File: src/rtl/alu_pipe_if.sv
// Issue/writeback handshake bundle for alu_pipe: producer drives the in_* side,
// consumer drives out_ready; the ALU is the slave on both.
interface alu_pipe_if #(
    parameter int XLEN  = 32,
    parameter int TAG_W = 4
) ();
    logic             in_valid;
    logic             in_ready;
    logic [3:0]       in_op;
    logic [XLEN-1:0]  op1;
    logic [XLEN-1:0]  op2;
    logic [TAG_W-1:0] in_tag;
    logic             out_valid;
    logic             out_ready;
    logic [XLEN-1:0]  result;
    logic [TAG_W-1:0] out_tag;
    logic [3:0]       flags;

    modport master (
        output in_valid, in_op, op1, op2, in_tag, out_ready,
        input  in_ready, out_valid, result, out_tag, flags
    );

    modport slave (
        input  in_valid, in_op, op1, op2, in_tag, out_ready,
        output in_ready, out_valid, result, out_tag, flags
    );
endinterface

File: src/rtl/alu_pipe.sv
// Elastic in-order ALU pipeline: ALU evaluated on entry, PIPE_STAGES register
// stages, final stage hosts a restoring divider that stalls the pipe while iterating.
module alu_pipe #(
    parameter int XLEN        = 32,
    parameter int PIPE_STAGES = 2,
    parameter int TAG_W       = 4
) (
    input  logic     clk,
    input  logic     rst,
    alu_pipe_if.slave bus
);
    localparam int P   = PIPE_STAGES;
    localparam int SHW = $clog2(XLEN);
    localparam int M   = XLEN - 1;

    localparam logic [1:0] S_IDLE = 2'd0;
    localparam logic [1:0] S_HOLD = 2'd1;
    localparam logic [1:0] S_DIV  = 2'd2;

    typedef struct packed {
        logic             is_div;
        logic             is_rem;
        logic [3:0]       flags;
        logic [TAG_W-1:0] tag;
        logic [XLEN-1:0]  res;
        logic [XLEN-1:0]  opb;
    } payload_t;

    // Index 0 is the combinational entry point; P-1 feeds the final stage.
    logic     w_vld  [0:P-1];
    payload_t w_data [0:P-1];
    logic     w_take [1:P];

    payload_t        w_alu;
    logic [XLEN:0]   w_sum;
    logic [XLEN:0]   w_dif;

    assign w_sum = {1'b0, bus.op1} + {1'b0, bus.op2};
    assign w_dif = {1'b0, bus.op1} + {1'b0, ~bus.op2} + (XLEN+1)'(1);

    always_comb begin
        w_alu     = '0;
        w_alu.tag = bus.in_tag;
        w_alu.opb = bus.op2;
        case (bus.in_op)
            4'd0: begin
                w_alu.res      = w_sum[M:0];
                w_alu.flags[1] = w_sum[XLEN];
                w_alu.flags[2] = (bus.op1[M] == bus.op2[M]) && (w_sum[M] != bus.op1[M]);
            end
            4'd1: begin
                w_alu.res      = w_dif[M:0];
                w_alu.flags[1] = w_dif[XLEN];
                w_alu.flags[2] = (bus.op1[M] != bus.op2[M]) && (w_dif[M] != bus.op1[M]);
            end
            4'd2:  w_alu.res = bus.op1 & bus.op2;
            4'd3:  w_alu.res = bus.op1 | bus.op2;
            4'd4:  w_alu.res = bus.op1 ^ bus.op2;
            4'd5:  w_alu.res = bus.op1 << bus.op2[SHW-1:0];
            4'd6:  w_alu.res = bus.op1 >> bus.op2[SHW-1:0];
            4'd7:  w_alu.res = $unsigned($signed(bus.op1) >>> bus.op2[SHW-1:0]);
            4'd8:  w_alu.res = {{(XLEN-1){1'b0}}, $signed(bus.op1) < $signed(bus.op2)};
            4'd9:  w_alu.res = {{(XLEN-1){1'b0}}, bus.op1 < bus.op2};
            4'd10: w_alu.res = bus.op1 * bus.op2;
            4'd11: begin
                w_alu.is_div = 1'b1;
                w_alu.res    = bus.op1;
            end
            4'd12: begin
                w_alu.is_div = 1'b1;
                w_alu.is_rem = 1'b1;
                w_alu.res    = bus.op1;
            end
            default: w_alu.flags[3] = 1'b1;
        endcase
        // Divide zero flag is only known once the divider finishes.
        if (!w_alu.flags[3] && !w_alu.is_div)
            w_alu.flags[0] = (w_alu.res == '0);
    end

    assign w_vld[0]     = bus.in_valid;
    assign w_data[0]    = w_alu;
    assign bus.in_ready = rst & w_take[1];

    genvar gi;
    generate
        for (gi = 1; gi < P; gi++) begin : g_stage
            logic     r_vld;
            payload_t r_data;

            always_ff @(posedge clk) begin
                if (!rst) begin
                    r_vld  <= 1'b0;
                    r_data <= '0;
                end else if (w_take[gi]) begin
                    r_vld  <= w_vld[gi-1];
                    r_data <= w_data[gi-1];
                end
            end

            assign w_take[gi] = !r_vld || w_take[gi+1];
            assign w_vld[gi]  = r_vld;
            assign w_data[gi] = r_data;
        end
    endgenerate

    logic [1:0]       r_state;
    logic [XLEN-1:0]  r_res;
    logic [3:0]       r_flags;
    logic [TAG_W-1:0] r_tag;
    logic [XLEN-1:0]  r_quo;
    logic [XLEN-1:0]  r_rem;
    logic [XLEN-1:0]  r_dvs;
    logic             r_is_rem;
    logic [SHW-1:0]   r_cnt;

    logic             w_fin_load;
    logic [XLEN:0]    w_shift;
    logic [XLEN:0]    w_trial;
    logic             w_ge;
    logic [XLEN-1:0]  w_rem_nx;
    logic [XLEN-1:0]  w_quo_nx;
    logic [XLEN-1:0]  w_div_res;

    assign w_take[P]  = (r_state == S_IDLE) || ((r_state == S_HOLD) && bus.out_ready);
    assign w_fin_load = w_vld[P-1] && w_take[P];

    // Restoring step: quotient register doubles as the dividend shifter.
    assign w_shift   = {r_rem, r_quo[M]};
    assign w_trial   = w_shift - {1'b0, r_dvs};
    assign w_ge      = !w_trial[XLEN];
    assign w_rem_nx  = w_ge ? w_trial[M:0] : w_shift[M:0];
    assign w_quo_nx  = {r_quo[M-1:0], w_ge};
    assign w_div_res = r_is_rem ? w_rem_nx : w_quo_nx;

    always_ff @(posedge clk) begin
        if (!rst) begin
            r_state  <= S_IDLE;
            r_res    <= '0;
            r_flags  <= '0;
            r_tag    <= '0;
            r_quo    <= '0;
            r_rem    <= '0;
            r_dvs    <= '0;
            r_is_rem <= 1'b0;
            r_cnt    <= '0;
        end else if (r_state == S_DIV) begin
            r_rem <= w_rem_nx;
            r_quo <= w_quo_nx;
            r_cnt <= r_cnt - 1'b1;
            if (r_cnt == '0) begin
                r_state <= S_HOLD;
                r_res   <= w_div_res;
                r_flags <= {3'b000, w_div_res == '0};
            end
        end else if (w_fin_load) begin
            r_tag <= w_data[P-1].tag;
            if (w_data[P-1].is_div) begin
                r_state  <= S_DIV;
                r_quo    <= w_data[P-1].res;
                r_rem    <= '0;
                r_dvs    <= w_data[P-1].opb;
                r_is_rem <= w_data[P-1].is_rem;
                r_cnt    <= SHW'(XLEN - 1);
            end else begin
                r_state <= S_HOLD;
                r_res   <= w_data[P-1].res;
                r_flags <= w_data[P-1].flags;
            end
        end else if ((r_state == S_HOLD) && bus.out_ready) begin
            r_state <= S_IDLE;
        end
    end

    assign bus.out_valid = (r_state == S_HOLD);
    assign bus.result    = r_res;
    assign bus.out_tag   = r_tag;
    assign bus.flags     = r_flags;
endmodule

File: src/flat_wrapper.sv
// flat-port wrapper written by rule: the top's interface ports become plain ports
module alu_pipe_flat 
#(
    parameter int XLEN        = 32,
    parameter int PIPE_STAGES = 2,
    parameter int TAG_W       = 4
)
  (clk, rst, bus_in_valid, bus_in_op, bus_op1, bus_op2, bus_in_tag, bus_out_ready, bus_in_ready, bus_out_valid, bus_result, bus_out_tag, bus_flags);
  alu_pipe_if #(.XLEN(XLEN), .TAG_W(TAG_W)) bus_i ();
  input  logic clk;
  input  logic rst;
  input wire logic [$bits(bus_i.in_valid)-1:0] bus_in_valid;
  input wire logic [$bits(bus_i.in_op)-1:0] bus_in_op;
  input wire logic [$bits(bus_i.op1)-1:0] bus_op1;
  input wire logic [$bits(bus_i.op2)-1:0] bus_op2;
  input wire logic [$bits(bus_i.in_tag)-1:0] bus_in_tag;
  input wire logic [$bits(bus_i.out_ready)-1:0] bus_out_ready;
  output wire logic [$bits(bus_i.in_ready)-1:0] bus_in_ready;
  output wire logic [$bits(bus_i.out_valid)-1:0] bus_out_valid;
  output wire logic [$bits(bus_i.result)-1:0] bus_result;
  output wire logic [$bits(bus_i.out_tag)-1:0] bus_out_tag;
  output wire logic [$bits(bus_i.flags)-1:0] bus_flags;
  assign bus_i.in_valid = bus_in_valid;
  assign bus_i.in_op = bus_in_op;
  assign bus_i.op1 = bus_op1;
  assign bus_i.op2 = bus_op2;
  assign bus_i.in_tag = bus_in_tag;
  assign bus_i.out_ready = bus_out_ready;
  assign bus_in_ready = bus_i.in_ready;
  assign bus_out_valid = bus_i.out_valid;
  assign bus_result = bus_i.result;
  assign bus_out_tag = bus_i.out_tag;
  assign bus_flags = bus_i.flags;
  alu_pipe #(.XLEN(XLEN), .PIPE_STAGES(PIPE_STAGES), .TAG_W(TAG_W)) u_core (.clk(clk), .rst(rst), .bus(bus_i));
endmodule
File: config.mk
export PLATFORM = ihp-sg13g2
export DESIGN_NAME = alu_pipe_flat
export DESIGN_NICKNAME = d
export VERILOG_FILES = /design/src/rtl/alu_pipe_if.sv /design/src/rtl/alu_pipe.sv /design/src/flat_wrapper.sv
export SDC_FILE = /design/constraint.sdc
export NUM_CORES = 2
export LEC_CHECK = 0
export ABC_CLOCK_PERIOD_IN_PS = 5900
export BUFFER_PORTS_ARGS = -buffer_cell sg13g2_buf_2
export CORE_MARGIN = 17
export CORE_UTILIZATION = 59
export DETAILED_ROUTE_END_ITERATION = 12
export GPL_ROUTABILITY_DRIVEN = 0
export PLACE_DENSITY = 0.83
export SLEW_MARGIN = 20
export SYNTH_ARGS = -nofsm -noshare
export SYNTH_HDL_FRONTEND = slang
export SYNTH_SLANG_ARGS = --single-unit
File: constraint.sdc
create_clock -name clk -period 5.9 [get_ports clk]
set_clock_uncertainty 0.1 [all_clocks]
set_input_delay 0.295 -clock clk [delete_from_list [all_inputs] [get_ports clk]]
set_output_delay 0.295 -clock clk [all_outputs]
set_load 0.01 [all_outputs]
File: ihp-sg13g2_excerpts/config.mk
# Excerpt of ihp-sg13g2/config.mk
# A value set with ?= is a default, which the design's own settings replace.
export DONT_USE_CELLS += \
sg13g2_lgcp_1 \
sg13g2_sighold \
sg13g2_slgcp_1 \
sg13g2_dfrbp_2
export IO_PLACER_V ?= Metal2
export IO_PLACER_H ?= Metal3
export CORE_MARGIN ?= 17.5
export PLACE_DENSITY ?= 0.65
export MIN_ROUTING_LAYER    ?= Metal2
export MAX_ROUTING_LAYER    ?= Metal5
File: ihp-sg13g2_excerpts/tech.lef
# Excerpt of ihp-sg13g2/lef/sg13g2_tech.lef
LAYER Metal2
  TYPE ROUTING ;
  DIRECTION VERTICAL ;
  PITCH 0.48 ;
  WIDTH 0.20 ;
END Metal2
LAYER Metal3
  TYPE ROUTING ;
  DIRECTION HORIZONTAL ;
  PITCH 0.42 ;
  WIDTH 0.20 ;
END Metal3
LAYER Metal4
  TYPE ROUTING ;
  DIRECTION VERTICAL ;
  PITCH 0.48 ;
  WIDTH 0.20 ;
END Metal4
LAYER Metal5
  TYPE ROUTING ;
  DIRECTION HORIZONTAL ;
  PITCH 0.42 ;
  WIDTH 0.20 ;
END Metal5
# Excerpt of ihp-sg13g2/lef/sg13g2_stdcell.lef
SITE CoreSite
  CLASS CORE ;
  SIZE 0.48 BY 3.78 ;
END CoreSite
File: ihp-sg13g2_excerpts/setRC.tcl
# Excerpt of ihp-sg13g2/setRC.tcl
# Resistance in kohm and capacitance in pF, per um of wire. Final timing uses extracted values instead.
set_layer_rc -layer Metal2 -resistance 2.53519E-03 -capacitance 1.69121E-04
set_layer_rc -layer Metal3 -resistance 1.54329E-03 -capacitance 1.82832E-04
set_layer_rc -layer Metal4 -resistance 6.31424E-04 -capacitance 1.66454E-04
set_layer_rc -layer Metal5 -resistance 6.84051E-04 -capacitance 8.57431E-05
set_wire_rc -signal -resistance 2.07259E-03 -capacitance 1.73072E-04
set_wire_rc -clock -resistance 2.48603E-03 -capacitance 1.44812E-04
File: ihp-sg13g2_excerpts/cells.lib
/* Parts of the Liberty data used for synthesis and timing (excerpt, values as in the source). It
   holds, for a selection of cell families, the type with the most total area after synthesis. It
   also covers part of the worst setup path after layout. Some of that path's arcs have their delay
   table, with only the index points near the path's slews and loads. Of an arc's conditions, only
   those that set its delay on the path are kept. Everything else is left out. */
/* ihp-sg13g2/lib/sg13g2_stdcell_typ_1p20V_25C.lib */
library (sg13g2_stdcell_typ_1p20V_25C) {
  delay_model : table_lookup;
  capacitive_load_unit (1,pf);
  leakage_power_unit : "1pW";
  time_unit : "1ns";
  voltage_unit : "1V";
  nom_temperature : 25;
  nom_voltage : 1.2;
  operating_conditions (sg13g2_stdcell_typ_1p20V_25C) {
    process : 1;
    temperature : 25;
    voltage : 1.2;
  }
  lu_table_template (TIMING_DELAY_7x7ds1) {
    variable_1 : input_net_transition;
    variable_2 : total_output_net_capacitance;
  }
  cell (sg13g2_a21o_1) {
    area : 12.7008;
    pin (X) {
      direction : "output";
      function : "((A1*A2)+B1)";
      timing () {
        related_pin : "A2";
        timing_sense : positive_unate;
        timing_type : combinational;
        when : "!B1";
        cell_rise (TIMING_DELAY_7x7ds1) {
          index_1 ("0.0186, 0.0966, 0.174, 0.3294");
          index_2 ("0.001, 0.0234");
          values ( \
            "0.0846909, 0.155278", \
            "0.117911, 0.188922", \
            "0.142171, 0.214277", \
            "0.17877, 0.252846" \
          );
        }
      }
    }
    pin (A1) {
      direction : "input";
      capacitance : 0.00271758;
    }
    pin (A2) {
      direction : "input";
      capacitance : 0.00280734;
    }
    pin (B1) {
      direction : "input";
      capacitance : 0.00263163;
    }
  }
  cell (sg13g2_a21oi_1) {
    area : 9.072;
    cell_leakage_power : 114.477;
    pin (Y) {
      direction : "output";
      function : "!((A1*A2)+B1)";
    }
    pin (A1) {
      direction : "input";
      capacitance : 0.00301392;
    }
    pin (A2) {
      direction : "input";
      capacitance : 0.00304949;
    }
    pin (B1) {
      direction : "input";
      capacitance : 0.00287829;
    }
  }
  cell (sg13g2_dfrbpq_1) {
    area : 48.9888;
    cell_leakage_power : 510.516;
    pin (Q) {
      direction : "output";
      function : "IQ";
    }
    pin (CLK) {
      direction : "input";
      capacitance : 0.00276968;
    }
    pin (D) {
      direction : "input";
      capacitance : 0.00141962;
    }
    pin (RESET_B) {
      direction : "input";
      capacitance : 0.00508666;
    }
    ff (IQ,IQN) {
      clear : "RESET_B'";
      clocked_on : "CLK";
      next_state : "D";
    }
  }
  cell (sg13g2_nand2_1) {
    area : 7.2576;
    cell_leakage_power : 81.2456;
    pin (Y) {
      direction : "output";
      function : "!(A*B)";
    }
    pin (A) {
      direction : "input";
      capacitance : 0.00288593;
    }
    pin (B) {
      direction : "input";
      capacitance : 0.00297812;
    }
  }
  cell (sg13g2_nand3_1) {
    area : 9.072;
    pin (Y) {
      direction : "output";
      function : "!(A*B*C)";
      timing () {
        related_pin : "A";
        timing_sense : negative_unate;
        timing_type : combinational;
        cell_fall (TIMING_DELAY_7x7ds1) {
          index_1 ("0.0966, 0.174, 0.3294, 0.6408");
          index_2 ("0.001, 0.0234, 0.039");
          values ( \
            "0.0694206, 0.217081, 0.310674", \
            "0.0856332, 0.252329, 0.347774", \
            "0.108146, 0.311207, 0.416124", \
            "0.140848, 0.401689, 0.527262" \
          );
        }
      }
    }
    pin (A) {
      direction : "input";
      capacitance : 0.00287977;
    }
    pin (B) {
      direction : "input";
      capacitance : 0.00300949;
    }
    pin (C) {
      direction : "input";
      capacitance : 0.00297917;
    }
  }
  cell (sg13g2_nor4_2) {
    area : 21.7728;
    pin (Y) {
      direction : "output";
      function : "!(A+B+C+D)";
      timing () {
        related_pin : "C";
        timing_sense : negative_unate;
        timing_type : combinational;
        cell_rise (TIMING_DELAY_7x7ds1) {
          index_1 ("0.0966, 0.174, 0.3294");
          index_2 ("0.001, 0.0468");
          values ( \
            "0.115165, 0.392629", \
            "0.13108, 0.416917", \
            "0.153907, 0.466131" \
          );
        }
      }
    }
    pin (A) {
      direction : "input";
      capacitance : 0.00575888;
    }
    pin (B) {
      direction : "input";
      capacitance : 0.00571716;
    }
    pin (C) {
      direction : "input";
      capacitance : 0.00567206;
    }
    pin (D) {
      direction : "input";
      capacitance : 0.00553397;
    }
  }
  cell (sg13g2_o21ai_1) {
    area : 9.072;
    pin (Y) {
      direction : "output";
      function : "!((A1+A2)*B1)";
      timing () {
        related_pin : "A1";
        timing_sense : negative_unate;
        timing_type : combinational;
        cell_rise (TIMING_DELAY_7x7ds1) {
          index_1 ("0.0966, 0.174");
          index_2 ("0.001, 0.0234");
          values ( \
            "0.0953483, 0.256032", \
            "0.113884, 0.283765" \
          );
        }
      }
    }
    pin (A1) {
      direction : "input";
      capacitance : 0.00337155;
    }
    pin (A2) {
      direction : "input";
      capacitance : 0.0033406;
    }
    pin (B1) {
      direction : "input";
      capacitance : 0.00320963;
    }
  }
  cell (sg13g2_or4_1) {
    area : 14.5152;
    pin (X) {
      direction : "output";
      function : "(A+B+C+D)";
      timing () {
        related_pin : "C";
        timing_sense : positive_unate;
        timing_type : combinational;
        cell_rise (TIMING_DELAY_7x7ds1) {
          index_1 ("0.0966, 0.174");
          index_2 ("0.001, 0.0234, 0.039");
          values ( \
            "0.102769, 0.170499, 0.214187", \
            "0.128953, 0.197958, 0.241579" \
          );
        }
      }
    }
    pin (A) {
      direction : "input";
      capacitance : 0.00258785;
    }
    pin (B) {
      direction : "input";
      capacitance : 0.00249715;
    }
    pin (C) {
      direction : "input";
      capacitance : 0.00246439;
    }
    pin (D) {
      direction : "input";
      capacitance : 0.00238229;
    }
  }
  cell (sg13g2_xnor2_1) {
    area : 14.5152;
    cell_leakage_power : 194.767;
    pin (Y) {
      direction : "output";
      function : "!(A^B)";
      timing () {
        related_pin : "A";
        timing_sense : positive_unate;
        timing_type : combinational;
        when : "B";
        cell_rise (TIMING_DELAY_7x7ds1) {
          index_1 ("0.0966, 0.174, 0.3294");
          index_2 ("0.001, 0.0234");
          values ( \
            "0.10391, 0.172873", \
            "0.125105, 0.195179", \
            "0.155739, 0.228027" \
          );
        }
      }
    }
    pin (A) {
      direction : "input";
      capacitance : 0.00562179;
    }
    pin (B) {
      direction : "input";
      capacitance : 0.00508831;
    }
  }
}
### Cells and area after synthesis, for the excerpt's cell types

Instances and area
* xnor2_1: number 827, total area 12004.1 um^2
* dfrbpq_1: number 219, total area 10728.5 um^2
* nand2_1: number 1191, total area 8643.8 um^2
* a21oi_1: number 608, total area 5515.8 um^2
* o21ai_1: number 590, total area 5352.5 um^2
* a21o_1: number 106, total area 1346.3 um^2
* nand3_1: number 107, total area 970.7 um^2
* or4_1: number 17, total area 246.8 um^2
* nor4_2: number 1, total area 21.8 um^2
* types not in the excerpt (30): number 2965, total area 29394.2 um^2
* total: number 6631, total area 74224.4 um^2

### Cell delays on the worst setup path of the routed design

Loads are pin plus wire capacitance. Wire resistance can move a delay away from a plain table lookup.

* kind: in2reg
* arrival at the input port: 0.2950 ns

Arcs
* buf_2: arc A to X, transitions rise to rise, wire delay to the input 0.0002 ns, input slew 0.0004 ns, load 0.0370 pF, cell delay 0.1017 ns
* buf_1: arc A to X, transitions rise to rise, wire delay to the input 0.0008 ns, input slew 0.0839 ns, load 0.0375 pF, cell delay 0.1828 ns
* buf_1: arc A to X, transitions rise to rise, wire delay to the input 0.0009 ns, input slew 0.1583 ns, load 0.0398 pF, cell delay 0.2117 ns
* buf_1: arc A to X, transitions rise to rise, wire delay to the input 0.0010 ns, input slew 0.1676 ns, load 0.0401 pF, cell delay 0.2154 ns
* a22oi_1: arc B2 to Y, transitions rise to fall, wire delay to the input 0.0001 ns, input slew 0.1691 ns, load 0.0045 pF, cell delay 0.0935 ns
* o21ai_1: arc A2 to Y, transitions fall to rise, wire delay to the input 0.0000 ns, input slew 0.0798 ns, load 0.0150 pF, cell delay 0.1834 ns
* xnor2_1: arc A to Y, transitions rise to rise, wire delay to the input 0.0002 ns, input slew 0.1801 ns, load 0.0078 pF, cell delay 0.1475 ns
* xnor2_1: arc B to Y, transitions rise to rise, wire delay to the input 0.0001 ns, input slew 0.1045 ns, load 0.0161 pF, cell delay 0.1731 ns
* xor2_1: arc A to X, transitions rise to rise, wire delay to the input 0.0002 ns, input slew 0.1643 ns, load 0.0055 pF, cell delay 0.1573 ns
* xnor2_1: arc B to Y, transitions rise to rise, wire delay to the input 0.0000 ns, input slew 0.0826 ns, load 0.0164 pF, cell delay 0.1662 ns
* xor2_1: arc B to X, transitions rise to rise, wire delay to the input 0.0002 ns, input slew 0.1673 ns, load 0.0064 pF, cell delay 0.1571 ns
* xnor2_1: arc B to Y, transitions rise to rise, wire delay to the input 0.0001 ns, input slew 0.0832 ns, load 0.0224 pF, cell delay 0.2035 ns
* (+6 left out)
* nor4_2: arc C to Y, transitions fall to rise, wire delay to the input 0.0001 ns, input slew 0.1138 ns, load 0.0089 pF, cell delay 0.1667 ns
* a21o_2: arc A2 to X, transitions rise to rise, wire delay to the input 0.0001 ns, input slew 0.1394 ns, load 0.0148 pF, cell delay 0.1620 ns
* a21oi_2: arc A1 to Y, transitions rise to fall, wire delay to the input 0.0002 ns, input slew 0.0517 ns, load 0.0221 pF, cell delay 0.0952 ns
* o21ai_1: arc A2 to Y, transitions fall to rise, wire delay to the input 0.0007 ns, input slew 0.0834 ns, load 0.0239 pF, cell delay 0.2491 ns
* a221oi_1: arc A1 to Y, transitions rise to fall, wire delay to the input 0.0005 ns, input slew 0.2607 ns, load 0.0157 pF, cell delay 0.2204 ns
* o21ai_1: arc A1 to Y, transitions fall to rise, wire delay to the input 0.0003 ns, input slew 0.1692 ns, load 0.0174 pF, cell delay 0.2366 ns
* nand3_1: arc A to Y, transitions rise to fall, wire delay to the input 0.0002 ns, input slew 0.2070 ns, load 0.0074 pF, cell delay 0.1406 ns
* a21oi_2: arc A2 to Y, transitions fall to rise, wire delay to the input 0.0001 ns, input slew 0.1101 ns, load 0.0339 pF, cell delay 0.1831 ns
* or4_1: arc C to X, transitions rise to rise, wire delay to the input 0.0009 ns, input slew 0.1658 ns, load 0.0093 pF, cell delay 0.1515 ns
* nand4_1: arc B to Y, transitions rise to fall, wire delay to the input 0.0001 ns, input slew 0.0514 ns, load 0.0058 pF, cell delay 0.1205 ns
* nor4_1: arc C to Y, transitions fall to rise, wire delay to the input 0.0001 ns, input slew 0.1073 ns, load 0.0049 pF, cell delay 0.1705 ns
* a21o_1: arc A2 to X, transitions rise to rise, wire delay to the input 0.0000 ns, input slew 0.1458 ns, load 0.0027 pF, cell delay 0.1387 ns

* arrival: 5.5280 ns
* required time: 5.9362 ns
* slack: 0.4082 ns

==> impl_metrics.yaml <==
timing:
  finalSetupViolations: 0
  drv_fanout: 0
  min_period_ps: 5492
  timing.final.crit_share_pct: 93.08
  hold_violations: 0
  fin_tns_setup_ps: 0
  slew_headroom_pct: 75.13
  holdWs_ps: 125.8
  tightest_slew_ps: 623.7
  rsz0062_at_grt: "false"
  max_clock_freq_ghz: 0.1821
  slew_viol_final: 0
final_layout:
  fin_cells: 6895
  fin_area_mm2: 0.07628
  antenna_cells: 0
  layout.nets: 6972
  layout-drive-gt1-share_pct: 2.654
  syn_to_final_growth_pct: 2.757
worst_setup_path:
  path_common_cell: "xnor2_1"
  endpoint_kind: "flop"
  slowest_delay_ps: 260
  crit_required_ps: 5940
  cp-start-kind: "input port"
  r2r_setup_slack_ps: 480
  slowest_stage: "xnor2_1"
  cp_data_arrival_time_ps: 5530
  setup.worst_path.class: "input port to flop"
  crit_fanout: 8
synthesis:
  yosysUniqueCellTypes: 39
  ys_seq_area_share_pct: 14.45
  synth_cells: 6631
  avgSynthCellArea_um2: 11.19
  ys_ff_latch: 219
  synth_top_flop_cell: "dfrbpq_1"
  synthesis.area_mm2: 0.07423
  synth_warnings: 1
power_and_ir_drop:
  p_leak_uw: 3.329
  worst_ir_drop_vdd_mv: 24.86
  powerDensity_mw_per_mm2: 237.9
grt:
  grt_max_degree: 9
  antenna_found_initial: 0
  overflow: 0
  grt_pass1_wl_mm: 278.6
  grt_pass1_vias: 41450
  grt_use_total_pct: 15.16
routing:
  wire_per_inst_um: 26.50
  via_per_inst: 6.649
  drtAntennaViolNets: 0
  firstDrtPassIters: 5
  drt_wl_total_mm: 182.7
  via_count: 45850
  drc: 0
  first_iter_violations: 3985
floorplan:
  die-area_mm2: 0.1511
  initial_utilization_pct: 59.61
  placementRows: 93
  die_w_um: 388.7
  core_mm2: 0.1245
  tapCellCount: 0
  ios: 118
  die_y_um: 388.7
place:
  numPortBuffers: 117
  hpwl_mm: 154.0
  dp.cells: 6859
  placed_cell_area_mm2: 0.07472
cts:
  clockBufferDepth: 3
  cts_tree: "built"
  cts.clk_slew.worst_paths_ps: 30
  cts_buffers: 33
  clk_latency_ps: 250
  clockRootBuffer: "buf_16"
  htree_levels: 2
  cts-hold-fix-buffers: 0
  cts.sinks: 219
  cts-resized-gates: 0
run_status:
  status: "completed"
job:
  cap_viol_max_count: 0
worst_hold_path:
  min-delay-path-class: "input port to flop"
Yosys cell counts, drive strengths merged, types with 120 or more instances:
library cell / number / area share, %
and2: 172 / 2.1
inv: 148 / 1.1
dfrbpq: 219 / 14
nand2: 1199 / 12
a21oi: 615 / 7.6
xnor2: 827 / 16
or2: 123 / 1.5
xor2: 257 / 5.0
nor2: 700 / 6.8
mux2: 128 / 3.1
o21ai: 590 / 7.2
a22oi: 120 / 1.8
buf: 660 / 8.4
state kept, by name, indices dropped and copies added (netlist names):
name / flops
u_core.r_is_rem: 1
u_core.g_stage.r_data: 74
u_core.r_state: 2
u_core.r_quo: 32
u_core.r_cnt: 5
u_core.r_dvs: 32
u_core.bus.out_tag: 4
u_core.g_stage.r_vld: 1
u_core.bus.flags: 4
u_core.r_rem: 32
u_core.bus.result: 32
cells in the final DEF (no fill, tap or decap), drive strengths merged:
cell type	synthesis	final
a21o	107	107
a21oi	615	615
a221oi	93	93
a22oi	120	120
and2	172	172
and3	20	20
and4	13	13
buf	660	706
dfrbpq	219	219
inv	148	148
mux2	128	128
mux4	6	6
nand2	1199	1199
nand2b	117	117
nand3	107	107
nand3b	23	23
nand4	115	115
nor2	700	700
nor2b	106	106
nor3	100	100
nor4	26	26
o21ai	590	590
or2	123	123
or3	22	22
or4	17	17
tiehi	1	219
xnor2	827	827
xor2	257	257
metal layers:
metal	wire length [um]	track usage (%)	vias up
Metal1	-	-	22350
Metal2	86030	37.82	20620
Metal3	75710	22.62	2782
Metal4	20140	1.690	92
Metal5	822	0.1155	-
area by class of cell:
| class | count | area [um^2] |
|---|---|---|
| sequential | 219 | 10730 |
| fill | 7064 | 48250 |
| inverter | 148 | 805.6 |
| multi-input combinational | 5603 | 56480 |
| clock buffer | 34 | 1542 |
| tie | 219 | 1589 |
| timing repair buffer | 672 | 5126 |
logic make-up (layout without fill, tap and decap cells):
family                    Yosys count  count (layout)  share of synthesized area (%)
muxes                             134             134                          3.437
other                               1             219                       0.009778
buffers and inverters             808             854                          9.443
xor gates and xnor gates         1084            1084                          21.20
AOI/OAI and AO/OA                1525            1525                          20.19
DFF                               219             219                          14.45
and+or+nand+nor                  2860            2860                          31.27
through the flow:
step | util [%] | total power, uW | worst slack, ps
2_1_floorplan | - | 14030 | 1434
3_3_place_gp | 60.00 | 16130 | 442.1
3_5_place_dp | 60.00 | 16580 | 320.8
4_1_cts | 61.24 | 17910 | 369.0
5_1_grt | 61.25 | 19550 | 55.73
6_report | 61.25 | 18150 | 408.2
worst max-delay path: cells and delay by family:
kind	cells	cell delay, ps
buffers and inverters	4	710
xor gates and xnor gates	12	2210
and+or+nand+nor	5	750
AOI/OAI and AO/OA	9	1560
where the power goes:
group	internal [uW]	total (uW)	switching, uW
Clock	838	1280	440
Sequential	2130	2180	54.4
Combinational	5840	14700	8850
worst paths after layout:
check	cells past startpoint	start	to
worst min-delay path	3	bus_in_tag[2]	u_core.g_stage[1].r_data[66]
worst max-delay path	30	bus_op2[3]	u_core.g_stage[1].r_data[68]
worst min register to register	2	u_core.bus.result[9]	u_core.bus.result[9]
worst max register to register	28	u_core.r_dvs[0]	u_core.bus.flags[0]
repair_timing:
action                                  4_1_cts  5_1_grt
hold endpoints to repair                      0        0
setup buffers                                 0        2
endpoints found under the setup margin        0        1
Note: power is estimated with default switching activity, not from simulation.
